**src/rtl/proc_muldiv_pkg.sv**
```systemverilog
// Shared encodings for the iterative RV32M multiply/divide unit: funct3 opcodes,
// FSM states and operand-signedness decode.
package proc_muldiv_pkg;

  localparam logic [2:0] OP_MUL    = 3'b000;
  localparam logic [2:0] OP_MULH   = 3'b001;
  localparam logic [2:0] OP_MULHSU = 3'b010;
  localparam logic [2:0] OP_MULHU  = 3'b011;
  localparam logic [2:0] OP_DIV    = 3'b100;
  localparam logic [2:0] OP_DIVU   = 3'b101;
  localparam logic [2:0] OP_REM    = 3'b110;
  localparam logic [2:0] OP_REMU   = 3'b111;

  typedef enum logic [1:0] {
    ST_IDLE = 2'd0,
    ST_CALC = 2'd1,
    ST_DONE = 2'd2
  } state_t;

  function automatic logic op_signed_a(input logic [2:0] op);
    return op inside {OP_MULH, OP_MULHSU, OP_DIV, OP_REM};
  endfunction

  function automatic logic op_signed_b(input logic [2:0] op);
    return op inside {OP_MULH, OP_DIV, OP_REM};
  endfunction

endpackage

```
**src/rtl/proc_muldiv_core.sv**
```systemverilog
// Unsigned magnitude datapath: W-step shift-add multiply or restoring divide in one
// 2W-bit register; acc_nxt_o is the value the current step will load.
module proc_muldiv_core #(
  parameter int W = 32
) (
  input  logic           clk,
  input  logic           rst_n,
  input  logic           start_i,
  input  logic           step_i,
  input  logic           is_div_i,
  input  logic [W-1:0]   mag_a_i,
  input  logic [W-1:0]   mag_b_i,
  output logic [2*W-1:0] acc_nxt_o,
  output logic           last_o
);

  localparam int CW = $clog2(W);

  // Multiply: {partial product, remaining multiplier}. Divide: {remainder, quotient}.
  logic [2*W-1:0] acc_q;
  logic [W-1:0]   opd_q;
  logic [CW-1:0]  cnt_q;
  logic           is_div_q;

  logic [W:0] sum;
  logic [W:0] shifted;
  logic [W:0] diff;

  always_comb begin
    sum     = {1'b0, acc_q[2*W-1:W]} + (acc_q[0] ? {1'b0, opd_q} : {(W+1){1'b0}});
    shifted = {acc_q[2*W-1:W], acc_q[W-1]};
    diff    = shifted - {1'b0, opd_q};
    if (is_div_q) begin
      acc_nxt_o = diff[W] ? {shifted[W-1:0], acc_q[W-2:0], 1'b0}
                          : {diff[W-1:0],    acc_q[W-2:0], 1'b1};
    end else begin
      acc_nxt_o = {sum, acc_q[W-1:1]};
    end
  end

  assign last_o = (cnt_q == CW'(W-1));

  always_ff @(posedge clk) begin
    if (!rst_n) begin
      acc_q    <= '0;
      opd_q    <= '0;
      cnt_q    <= '0;
      is_div_q <= 1'b0;
    end else if (start_i) begin
      acc_q    <= {{W{1'b0}}, (is_div_i ? mag_a_i : mag_b_i)};
      opd_q    <= is_div_i ? mag_b_i : mag_a_i;
      cnt_q    <= '0;
      is_div_q <= is_div_i;
    end else if (step_i) begin
      acc_q <= acc_nxt_o;
      cnt_q <= last_o ? '0 : cnt_q + 1'b1;
    end
  end

endmodule

```
**src/rtl/proc_muldiv.sv**
```systemverilog
// RV32M mul/div unit: result strobes BUS_WIDTH+1 cycles after the handshake; one op in
// flight, o_ready low from handshake through DONE so issue must stall; i_flush aborts.
module proc_muldiv
  import proc_muldiv_pkg::*;
#(
  parameter int BUS_WIDTH = 32,
  parameter int REG_DPTH  = 32
) (
  input  logic                        clk,
  input  logic                        rst_n,
  input  logic                        i_valid,
  output logic                        o_ready,
  input  logic [2:0]                  i_op,
  input  logic [BUS_WIDTH-1:0]        i_rega_data,
  input  logic [BUS_WIDTH-1:0]        i_regb_data,
  input  logic [$clog2(REG_DPTH)-1:0] i_rd_add,
  input  logic                        i_flush,
  output logic                        o_busy,
  output logic                        o_valid,
  output logic                        o_reg_we,
  output logic [$clog2(REG_DPTH)-1:0] o_regw_add,
  output logic [BUS_WIDTH-1:0]        o_reg_data
);

  localparam int W  = BUS_WIDTH;
  localparam int AW = $clog2(REG_DPTH);

  state_t         state_q;
  logic [2:0]     op_q;
  logic [AW-1:0]  rd_q;
  logic           sa_q, sb_q, divz_q;
  logic [W-1:0]   rs1_q;
  logic           valid_q;
  logic [AW-1:0]  regw_add_q;
  logic [W-1:0]   reg_data_q;

  logic           sa_d, sb_d;
  logic [W-1:0]   mag_a_d, mag_b_d;
  logic           start, step, last;
  logic [2*W-1:0] acc_nxt, prod_s;
  logic [W-1:0]   quo, rem, result_d;

  assign start = (state_q == ST_IDLE) && i_valid && !i_flush;
  assign step  = (state_q == ST_CALC) && !i_flush;

  always_comb begin
    sa_d    = op_signed_a(i_op) & i_rega_data[W-1];
    sb_d    = op_signed_b(i_op) & i_regb_data[W-1];
    mag_a_d = sa_d ? -i_rega_data : i_rega_data;
    mag_b_d = sb_d ? -i_regb_data : i_regb_data;
  end

  proc_muldiv_core #(.W(W)) u_core (
    .clk       (clk),
    .rst_n     (rst_n),
    .start_i   (start),
    .step_i    (step),
    .is_div_i  (i_op[2]),
    .mag_a_i   (mag_a_d),
    .mag_b_i   (mag_b_d),
    .acc_nxt_o (acc_nxt),
    .last_o    (last)
  );

  // MIN/-1 needs no special path: |MIN|/1 = 2^(W-1), whose negation is MIN again, rem 0.
  always_comb begin
    prod_s = (sa_q ^ sb_q) ? -acc_nxt : acc_nxt;
    quo    = acc_nxt[W-1:0];
    rem    = acc_nxt[2*W-1:W];
    case (op_q)
      OP_MUL:                      result_d = prod_s[W-1:0];
      OP_MULH, OP_MULHSU, OP_MULHU: result_d = prod_s[2*W-1:W];
      OP_DIV, OP_DIVU:             result_d = divz_q ? {W{1'b1}} : ((sa_q ^ sb_q) ? -quo : quo);
      default:                     result_d = divz_q ? rs1_q : (sa_q ? -rem : rem);
    endcase
  end

  always_ff @(posedge clk) begin
    if (!rst_n) begin
      state_q    <= ST_IDLE;
      op_q       <= '0;
      rd_q       <= '0;
      sa_q       <= 1'b0;
      sb_q       <= 1'b0;
      divz_q     <= 1'b0;
      rs1_q      <= '0;
      valid_q    <= 1'b0;
      regw_add_q <= '0;
      reg_data_q <= '0;
    end else begin
      valid_q <= 1'b0;
      case (state_q)
        ST_IDLE: begin
          if (start) begin
            op_q    <= i_op;
            rd_q    <= i_rd_add;
            sa_q    <= sa_d;
            sb_q    <= sb_d;
            divz_q  <= (i_regb_data == '0);
            rs1_q   <= i_rega_data;
            state_q <= ST_CALC;
          end
        end
        ST_CALC: begin
          if (i_flush) begin
            state_q <= ST_IDLE;
          end else if (last) begin
            reg_data_q <= result_d;
            regw_add_q <= rd_q;
            valid_q    <= 1'b1;
            state_q    <= ST_DONE;
          end
        end
        ST_DONE: state_q <= ST_IDLE;
        default: state_q <= ST_IDLE;
      endcase
    end
  end

  assign o_ready    = (state_q == ST_IDLE);
  assign o_busy     = (state_q != ST_IDLE);
  assign o_valid    = valid_q;
  assign o_reg_we   = valid_q && (regw_add_q != '0);
  assign o_regw_add = regw_add_q;
  assign o_reg_data = reg_data_q;

endmodule

```
**config.mk**
```make
export PLATFORM = ihp-sg13g2
export DESIGN_NAME = proc_muldiv
export DESIGN_NICKNAME = d
export VERILOG_FILES = /design/src/rtl/proc_muldiv_pkg.sv /design/src/rtl/proc_muldiv_core.sv /design/src/rtl/proc_muldiv.sv
export SDC_FILE = /design/constraint.sdc
export NUM_CORES = 1
export LEC_CHECK = 0
export BUFFER_PORTS_ARGS = -buffer_cell sg13g2_buf_2
export CAP_MARGIN = 5
export CORE_UTILIZATION = 30
export CTS_CLUSTER_SIZE = 8
export DETAILED_ROUTE_END_ITERATION = 8
export GPL_TIMING_DRIVEN = 0
export PLACE_DENSITY_LB_ADDON = 0.2
export SETUP_SLACK_MARGIN = 0.5
export SYNTH_ARGS = -nofsm -noshare
export SYNTH_HDL_FRONTEND = slang
export SYNTH_SLANG_ARGS = --single-unit
export TNS_END_PERCENT = 100
```
**constraint.sdc**
```tcl
create_clock -name clk -period 4.2 [get_ports clk]
set_clock_uncertainty 0.05 [all_clocks]
set_input_delay 0.63 -clock clk [delete_from_list [all_inputs] [get_ports clk]]
set_output_delay 0.63 -clock clk [all_outputs]
set_load 0.02 [all_outputs]
```
==> flow_summary.toml, run 1 <==
[synthesis]
synth_simple_gate_area_share_pct = 30.8
ys_seq_area_share_pct = 24.5
mappedNetlistArea_um2 = 36800
synth_top_area_cell = "dfrbpq_1"
complex_gate_fraction_of_the_synthesized_area_pct = 19.9
syn_inst = 3035
number_of_storage_elements_in_the_synthesis_netlist = 184
synth_comb_area_leader = "simple AND/OR/NAND/NOR gates"
yosys.area.top_type_share_pct = 24.5
ys.warnings.count = 1
multiplexer_area_fraction_after_synthesis_pct = 4.64
synth_area_per_cell_um2 = 12.1
synth.area.top_cells = "dfrbpq_1, a21oi_1, nand2_1, nor2_1, o21ai_1"
synth_cell_types = 38
synth-xor-area-share_pct = 9.03

[critical_path]
critPathSlowestCell = "a221oi_1"
timing.setup.critical_path_class = "register to register"
startpoint_type = "register"
slowest_delay_ns = 0.24
cpMostUsedCell = "buf_1"
crit_path_max_fanout = 8
critPathArrivalTime_ns = 4.04
worst-endpoint-required_ns = 4.35
setup.worst_path.end_class = "register"

[die]
die_height_um = 385
core_um2 = 122000
dieArea_um2 = 148000
floorplan.io_pins = 117
placement_rows = 92
nWellTaps = 0
die-width_um = 385
initial_utilization_pct = 30.2

[clock_network]
clock_latency_reported_for_the_late_side_of_the_worst_skew_pair_ns = 0.34
clockBufferDepth = 3
number_of_h_tree_branching_levels = 5
worst_setup_hold_path_clk_slew_ns = 0.02
cts-hold-fix-buffers = 0
cts_root_buf = "buf_16"
tritoncts = "done"
tritoncts.num_buffers = 49
clock-sinks = 184

[routing]
wirelength_mm = 139
drt-pass1-iter-count = 5
first_iter_violations = 1979
antenna_violating_nets_post_route = 0
via_count = 24800
drc = 0
routedWlPerCell_um = 36.8
vias_per_cell = 6.55

[sta]
maxSlewHeadroom_pct = 63.9
final_max_slew_viol_count = 0
layout_worst_path_cycle_share_pct = 92.6
worst-slew-pin-transition_ns = 0.905
grt_setup_unrepaired = "true"
fanout_violations = 1
finalHoldViolCount = 0
setup_viol = 0
final_period_minus_worst_setup_slack_ns = 3.89
fmax_mhz = 257

[grt]
grt_first_pass_wirelength_mm = 192
grt_total_usage_pct = 11.8
grt_overflow_total = 0
antenna_found_initial = 0
grt_start_max_net_pins = 17
first_global_vias = 23500

[pwr]
power_density_nw_per_um2 = 144
peakVddDrop_mv = 5.37
cellLeakagePower_nw = 4940

[placed_design]
port-buffer-count = 95
detailed_place.area_um2 = 40500
gp_routability_congestion = 0.543
hpwlAfterDp_mm = 113

[layout]
final_util_pct = 38.1
finish.net_count = 3848
postLayoutCellArea_um2 = 46300
antennaDiodeCount = 0
area_growth_syn_to_layout_pct = 25.9
drive_gt1_share_pct = 12.7

[run_status]
failed_checks = "max-fanout violations"
status = "complete, but fails checks"

[run]
maxCapViolations = 0

[min_path]
worstHoldPathType = "register to register"
-- timing repair --
item	in CTS	in global routing
resized for setup	199	105
setup endpoints to repair	77	28
pin swaps	52	101
setup buffers	99	98
cloned	0	0
-- path summary, 6_finish.rpt --
kind	from	end	cells after the start	slack, ns
max	u_core.opd_q[1]	o_reg_data[12]	38	0.31
min	rd_q[3]	o_regw_add[3]	2	0.24
max reg2reg	u_core.opd_q[1]	o_reg_data[12]	38	0.31
min reg2reg	rd_q[3]	o_regw_add[3]	2	0.24
-- cell type report --
cell class | instances | area (um^2)
flip-flops and latches | 184 | 9020
repair buffers | 503 | 5110
multi-input cells | 2373 | 24000
plain buffers | 403 | 4190
fillers | 8094 | 75400
clock inverters | 8 | 43.5
clock buffers | 49 | 2220
tie cells | 184 | 1340
inverters | 74 | 415
-- where the power goes --
| part | internal (W) | total [W] | switching [W] |
|---|---|---|---|
| combinational | 0.000745 | 0.00172 | 0.000979 |
| sequential | 0.00245 | 0.00248 | 0.0000287 |
| clock | 0.00170 | 0.00244 | 0.000740 |
-- state kept, by name, summed over array words and instances (netlist names) --
signal / count
rd_q: 5
o_valid: 1
o_regw_add: 5
op_q: 3
divz_q: 1
rs1_q: 32
u_core.cnt_q: 5
state_q: 2
sa_q: 1
u_core.acc_q: 64
sb_q: 1
o_reg_data: 32
u_core.opd_q: 32
-- Yosys cell counts --
cell        n
xnor2_1   147
o21ai_1   261
a21oi_1   317
xor2_1     82
buf_1     265
nand3_1    86
buf_4      46
mux2_1     94
inv_1      74
nand3b_1   11
and3_1     27
a21oi_2     4
and2_1     75
buf_2      78
or4_1      16
buf_16      1
nand2b_2    1
nor2_1    340
a22oi_1    35
nor4_2     12
dfrbpq_1  184
nand2_2     1
buf_8      13
nor4_1     31
nor2_2      1
a221oi_1   80
or3_1      19
nand2_1   354
nor2b_2     1
a21o_1     39
and4_1     13
nor2b_1    65
nor3_2      1
nor3_1     96
nand2b_1   78
nand4_1    52
tiehi       1
or2_1      34
-- routing by layer --
layer	GRT usage [%]	up-vias	wire [um]
Metal1	-	11700	-
Metal2	26.6	11700	63300
Metal3	19.8	1251	63800
Metal4	1.13	60	10900
Metal5	0.296	-	1200
-- cell families (layout without fill, tap and decap cells) --
| group | Yosys count | in the layout |
|---|---|---|
| AOI/OAI and AO/OA | 736 | 736 |
| DFF | 184 | 184 |
| xor gates and xnor gates | 229 | 229 |
| and+or+nand+nor | 1314 | 1314 |
| muxes | 94 | 94 |
| buffers and inverters | 477 | 1037 |
| other | 1 | 184 |
-- cell usage in the layout, fill, tap and decap left out, types with 39 or more instances in the layout --
cell        n
a21oi_1   307
buf_1     546
a221oi_1   80
nand3_1    86
buf_2     224
nand2_1   351
nand2b_1   78
xnor2_1   147
and2_1     75
xor2_1     82
o21ai_1   261
a21o_1     39
buf_8      45
tiehi     184
nor3_1     89
buf_4      61
nand4_1    52
nor2_1    334
mux2_1     94
nor2b_1    55
inv_1      79
dfrbpq_1  182
buf_16     79
-- through the flow --
stage,setup TNS [ns],total power (W),hold WS (ns),worst slack [ns],instances
finish,0,0.00665,0.243,0.309,3778
global route,0,0.00686,0.262,0.309,3778
CTS,0,0.00647,0.243,0.459,3679
detailed placement,-101.10,0.00387,0.236,-2.72,3523
global placement,-0.391,0.00380,0.236,-0.0950,3313
floorplan,0,0.00337,0.223,1.07,3218
-- critical path: cells and delay by family (launching register included) --
kind | cells | cell delay [ns]
compound gates | 6 | 0.72
buf+inv | 24 | 1.90
xor+xnor | 2 | 0.25
simple gates | 6 | 0.66
flops | 1 | 0.19
Power figures use the tool's default switching activity.
==> run 2: changes to the inputs <==
--- a/config.mk
+++ b/config.mk
@@ -7,6 +7,7 @@
 export LEC_CHECK = 0
 export BUFFER_PORTS_ARGS = -buffer_cell sg13g2_buf_2
 export CAP_MARGIN = 5
+export CORE_ASPECT_RATIO = 1.5
 export CORE_UTILIZATION = 30
 export CTS_CLUSTER_SIZE = 8
 export DETAILED_ROUTE_END_ITERATION = 8
==> run 2 against run 1 <==
  * Combinational power about the same
  * Final area is 0.66% lower
  * Global-route usage rose by 1.0 points
  * Sequential share of layout area is 0.14 points higher
  * Critical endpoint is now o_reg_data[2]
  * The run still ends with max-fanout violations unresolved
  * Flip-flop and latch count unchanged
  * Routed wire length grew 7.1%
  * Die area grew 0.34%
  * Largest cell class unchanged
==> flow_summary.toml, run 2 (synthesis gave the netlist of run 1 again) <==
[routing]
antenna_violating_nets_post_route = 0
vias_per_cell = 6.87
drt-pass1-iter-count = 5
wl_metal3_mm = 49.7
metal4WireLength_mm = 26.8
via_count = 25500
metal2Wirelength_mm = 72.4
wirelength_mm = 149
topRoutingLayerUsed = "Metal5"
routedWlPerCell_um = 40.1
drc = 0
first_iter_violations = 2481

[clock_network]
tritoncts = "done"
number_of_h_tree_branching_levels = 5
clockBufferDepth = 3
clock-sinks = 184
worst_setup_hold_path_clk_slew_ns = 0.02
cts_root_buf = "buf_16"
tritoncts.num_buffers = 49
clock_latency_reported_for_the_late_side_of_the_worst_skew_pair_ns = 0.31

[sta]
final_max_slew_viol_count = 0
fmax_mhz = 257
fanout_violations = 1
final_period_minus_worst_setup_slack_ns = 3.89
setup_viol = 0
maxSlewHeadroom_pct = 64.6
grt_setup_unrepaired = "true"
layout_worst_path_cycle_share_pct = 92.7
worst-slew-pin-transition_ns = 0.888
setup-tns-final_ns = 0
finalHoldViolCount = 0
fin_worst_hold_slack_ns = 0.246

[layout]
antennaDiodeCount = 0
regMostFlops = "u_core.acc_q"
count_of_filler_cells_inserted_in_the_layout = 8202
area_growth_syn_to_layout_pct = 25.0
finish.net_count = 3789
mostFrequentLayoutCell = "buf_1"
mostFrequentLayoutCells = "buf_1, nand2_1, nor2_1, a21oi_1, o21ai_1"
drive_gt1_share_pct = 12.6
largest_register_ff_count = 64

[min_path]
worstHoldPathType = "register to register"
min-delay-start = "rd_q[0]"

[critical_path]
critPathArrivalTime_ns = 4.00
timing.setup.critical_path_class = "register to register"
worstReg2RegStart = "op_q[2]"
worst-endpoint-required_ns = 4.31
crit_path_max_fanout = 8
crit_path_start = "op_q[2]"
setup.worst_path.end_class = "register"
startpoint_type = "register"

[run_status]
failed_checks = "max-fanout violations"
status = "complete, but fails checks"

[grt]
grt_total_usage_pct = 12.8
grt_start_max_net_pins = 17
grt_overflow_total = 0
grt_first_pass_wirelength_mm = 203
first_global_vias = 23100
antenna_found_initial = 1

[die]
initial_utilization_pct = 30.2
floorplan.io_pins = 117
dieArea_um2 = 149000
placement_rows = 113
nWellTaps = 0
die-width_um = 321
core_um2 = 122000
die_height_um = 464

[placed_design]
hpwlAfterDp_mm = 125
gp_routability_congestion = 0.568
port-buffer-count = 95

[pwr]
power_density_nw_per_um2 = 145
peakVddDrop_mv = 6.84
cellLeakagePower_nw = 4960

[run]
maxCapViolations = 0
## run 2: worst paths after layout
path	cells after the start	slack, ns	endpoint
max	25	0.31	o_reg_data[2]
min	2	0.25	o_regw_add[0]
max reg2reg	25	0.31	o_reg_data[2]
min reg2reg	2	0.25	o_regw_add[0]
## run 2: routing by layer
metal   GRT usage [%]  up-vias
Metal1              -    11600
Metal2           33.5    12000
Metal3           15.1     1847
Metal4           4.89       43
Metal5              0        -
## run 2: power breakdown
part / switching (W) / internal, W
Combinational: 0.000976 / 0.000738
Sequential: 0.0000268 / 0.00245
Clock: 0.000758 / 0.00170
Total: 0.00176 / 0.00489
## run 2: final cells by class
class	count	area, um^2	area share (%)
Buffer	403	4270	9.29
Clock buffer	49	2220	4.83
Clock inverter	8	43.5	0.0947
Inverter	74	414	0.899
Multi-Input combinational cell	2373	23900	52.1
Sequential cell	184	9020	19.6
Tie cell	184	1340	2.90
Timing Repair Buffer	444	4740	10.3
## run 2: what timing repair did
action                     in CTS  in global routing
setup buffers                 100                 38
gates resized for setup       264                 37
setup endpoints to repair      79                 37
hold buffers                    0                  0
pin swaps                      63                 63
## run 2: critical path: stages, from the launching register on
cell	delay [ns]
dfrbpq_1	0.17
buf_2	0.11
buf_4	0.14
buf_4	0.13
buf_4	0.13
buf_4	0.15
buf_8	0.11
buf_8	0.10
buf_8	0.10
buf_4	0.13
buf_8	0.11
buf_4	0.13
buf_8	0.10
buf_4	0.12
buf_8	0.11
buf_4	0.13
buf_8	0.12
buf_4	0.14
buf_8	0.12
nor2_2	0.08
buf_2	0.12
buf_4	0.12
buf_4	0.11
buf_4	0.12
a221oi_1	0.66
nor2_1	0.10
## run 2: through the flow
stage	setup slack (ns)	area, um^2	std cells	total power (W)	util, %
3_3_place_gp	-0.874	39000	3313	0.00380	32.0
6_report	0.307	46000	3719	0.00665	37.7
5_1_grt	0.209	46000	3719	0.00685	37.7
2_1_floorplan	1.07	38100	3218	0.00337	-
4_1_cts	0.396	45400	3681	0.00657	37.2
3_5_place_dp	-3.22	40500	3524	0.00388	33.2
==> run 3: changes to the inputs <==
--- a/config.mk
+++ b/config.mk
@@ -5,12 +5,13 @@
 export SDC_FILE = /design/constraint.sdc
 export NUM_CORES = 1
 export LEC_CHECK = 0
-export BUFFER_PORTS_ARGS = -buffer_cell sg13g2_buf_2
 export CAP_MARGIN = 5
 export CORE_ASPECT_RATIO = 1.5
 export CORE_UTILIZATION = 30
+export CTS_CLUSTER_DIAMETER = 40
 export CTS_CLUSTER_SIZE = 8
 export DETAILED_ROUTE_END_ITERATION = 8
+export DONT_BUFFER_PORTS = 1
 export GPL_TIMING_DRIVEN = 0
 export PLACE_DENSITY_LB_ADDON = 0.2
 export SETUP_SLACK_MARGIN = 0.5
==> run 3 against run 2 <==
  * Flip-flop and latch count unchanged
  * Maximum frequency increased by 1.6%
  * The run still ends with max-fanout violations unresolved
  * Critical path type unchanged
  * Final area decreased by 2.4%
  * Critical endpoint is now o_reg_data[27]
==> flow_summary.toml, run 3 (synthesis gave the netlist of run 1 again) <==
[grt]
global_route_track_usage_on_metal4_pct = 4.25
grt_start_max_net_pins = 17
grt_total_usage_pct = 12.8
top_usage_layer = "Metal2"
first_global_vias = 22400
gr_layer_usage_metal2_pct = 34.1
grt_overflow_total = 0
grt_first_pass_wirelength_mm = 202
antenna_found_initial = 1
metal3_usage_pct = 15.0

[critical_path]
critPathArrivalTime_ns = 3.97
worst-endpoint-required_ns = 4.34
critPathSlowestCell = "nand4_1"
timing.setup.critical_path_class = "register to register"
crit_path_max_fanout = 8
slowest_delay_ns = 0.30
cpMostUsedCell = "buf_16"
startpoint_type = "register"
r2r_slack_ns = 0.37
setup.worst_path.end_class = "register"

[placed_design]
detailed_place.area_um2 = 39700
pre_cts_ws_ns = -3.23
hpwlAfterDp_mm = 125
port-buffer-count = 0
gp_routability_congestion = 0.568

[clock_network]
cts-hold-fix-buffers = 0
tritoncts.num_buffers = 49
clock-sinks = 184
number_of_h_tree_branching_levels = 5
cts_root_buf = "buf_16"
clockBufferDepth = 3
worst_setup_hold_path_clk_slew_ns = 0.02
clock_latency_reported_for_the_late_side_of_the_worst_skew_pair_ns = 0.31
tritoncts = "done"

[sta]
finalHoldViolCount = 0
setup_viol = 0
fanout_violations = 1
worst-slew-pin-transition_ns = 0.764
grt_setup_unrepaired = "true"
final.setup.worst_slack_ns = 0.369
final_period_minus_worst_setup_slack_ns = 3.83
maxSlewHeadroom_pct = 69.5
layout_worst_path_cycle_share_pct = 91.2
final_max_slew_viol_count = 0
fmax_mhz = 261

[routing]
drt-pass1-iter-count = 5
via_count = 24800
vias_per_cell = 6.88
first_iter_violations = 2672
antenna_violating_nets_post_route = 0
routedWlPerCell_um = 41.2
wirelength_mm = 148
drc = 0

[min_path]
worstHoldPathType = "register to register"

[layout]
final_util_pct = 36.8
postLayoutCellArea_um2 = 44900
largest_register_ff_count = 64
mostFrequentLayoutCell = "buf_1"
regMostFlops = "u_core.acc_q"
finish.net_count = 3674
drive_gt1_share_pct = 10.4
mostFrequentLayoutCells = "buf_1, nand2_1, nor2_1, a21oi_1, o21ai_1"
area_growth_syn_to_layout_pct = 22.0
antennaDiodeCount = 0

[run_status]
status = "complete, but fails checks"
failed_checks = "max-fanout violations"

[run]
maxCapViolations = 0

[die]
placement_rows = 113
core_um2 = 122000
initial_utilization_pct = 30.2
floorplan.io_pins = 117
dieArea_um2 = 149000
die_height_um = 464
die-width_um = 321
nWellTaps = 0

[pwr]
peakVddDrop_mv = 3.18
total_power_w = 0.00660
cellLeakagePower_nw = 5010
power_density_nw_per_um2 = 147
## run 3: worst max-delay path: cells and delay by family (launching register included)
kind	cells	cell delay, ns
flops	1	0.17
mux	1	0.15
simple gates	10	1.46
compound gates	4	0.66
buf+inv	14	1.23
## run 3: path summary, 6_finish.rpt
check                   startpoint  depth (start not counted)        endpoint
setup / recovery  u_core.acc_q[34]                         29  o_reg_data[27]
hold / removal             rd_q[3]                          2   o_regw_add[3]
setup reg to reg  u_core.acc_q[34]                         29  o_reg_data[27]
hold reg to reg            rd_q[3]                          2   o_regw_add[3]
## run 3: metrics by stage
step,instances,hold WS [ns],TNS (ns)
after floorplan,3218,0.223,0
after global placement,3218,0.230,-10.14
after detailed placement,3429,0.234,-127.77
after CTS,3568,0.238,0
after global routing,3604,0.253,0
final,3604,0.241,0
## run 3: final cells by class
class | instances | area (um^2)
clock buffer | 49 | 2220
buffer | 403 | 4250
clock inverter | 8 | 43.5
inverter | 74 | 415
sequential | 184 | 9020
fill | 8261 | 77100
tie | 184 | 1340
multi-input combinational | 2373 | 23900
timing repair buffer | 329 | 3650
## run 3: routing by layer
metal | routed length, um | up-vias | share of wire (%)
Metal1 | - | 11400 | -
Metal2 | 72700 | 11700 | 49
Metal3 | 49500 | 1708 | 33
Metal4 | 26200 | 19 | 18
Metal5 | 111 | - | 0.075
## run 3: power breakdown
| part | total [W] | internal [W] | switching (W) |
|---|---|---|---|
| Combinational | 0.00166 | 0.000703 | 0.000961 |
| Sequential | 0.00248 | 0.00245 | 0.0000274 |
| Clock | 0.00245 | 0.00170 | 0.000752 |
| Total | 0.00660 | 0.00485 | 0.00174 |
## run 3: repair_timing
item,4_1_cts,5_1_grt
setup buffers,82,36
setup endpoints to repair,79,36
resized for setup,234,67
gates cloned,0,0
pin swaps,69,80
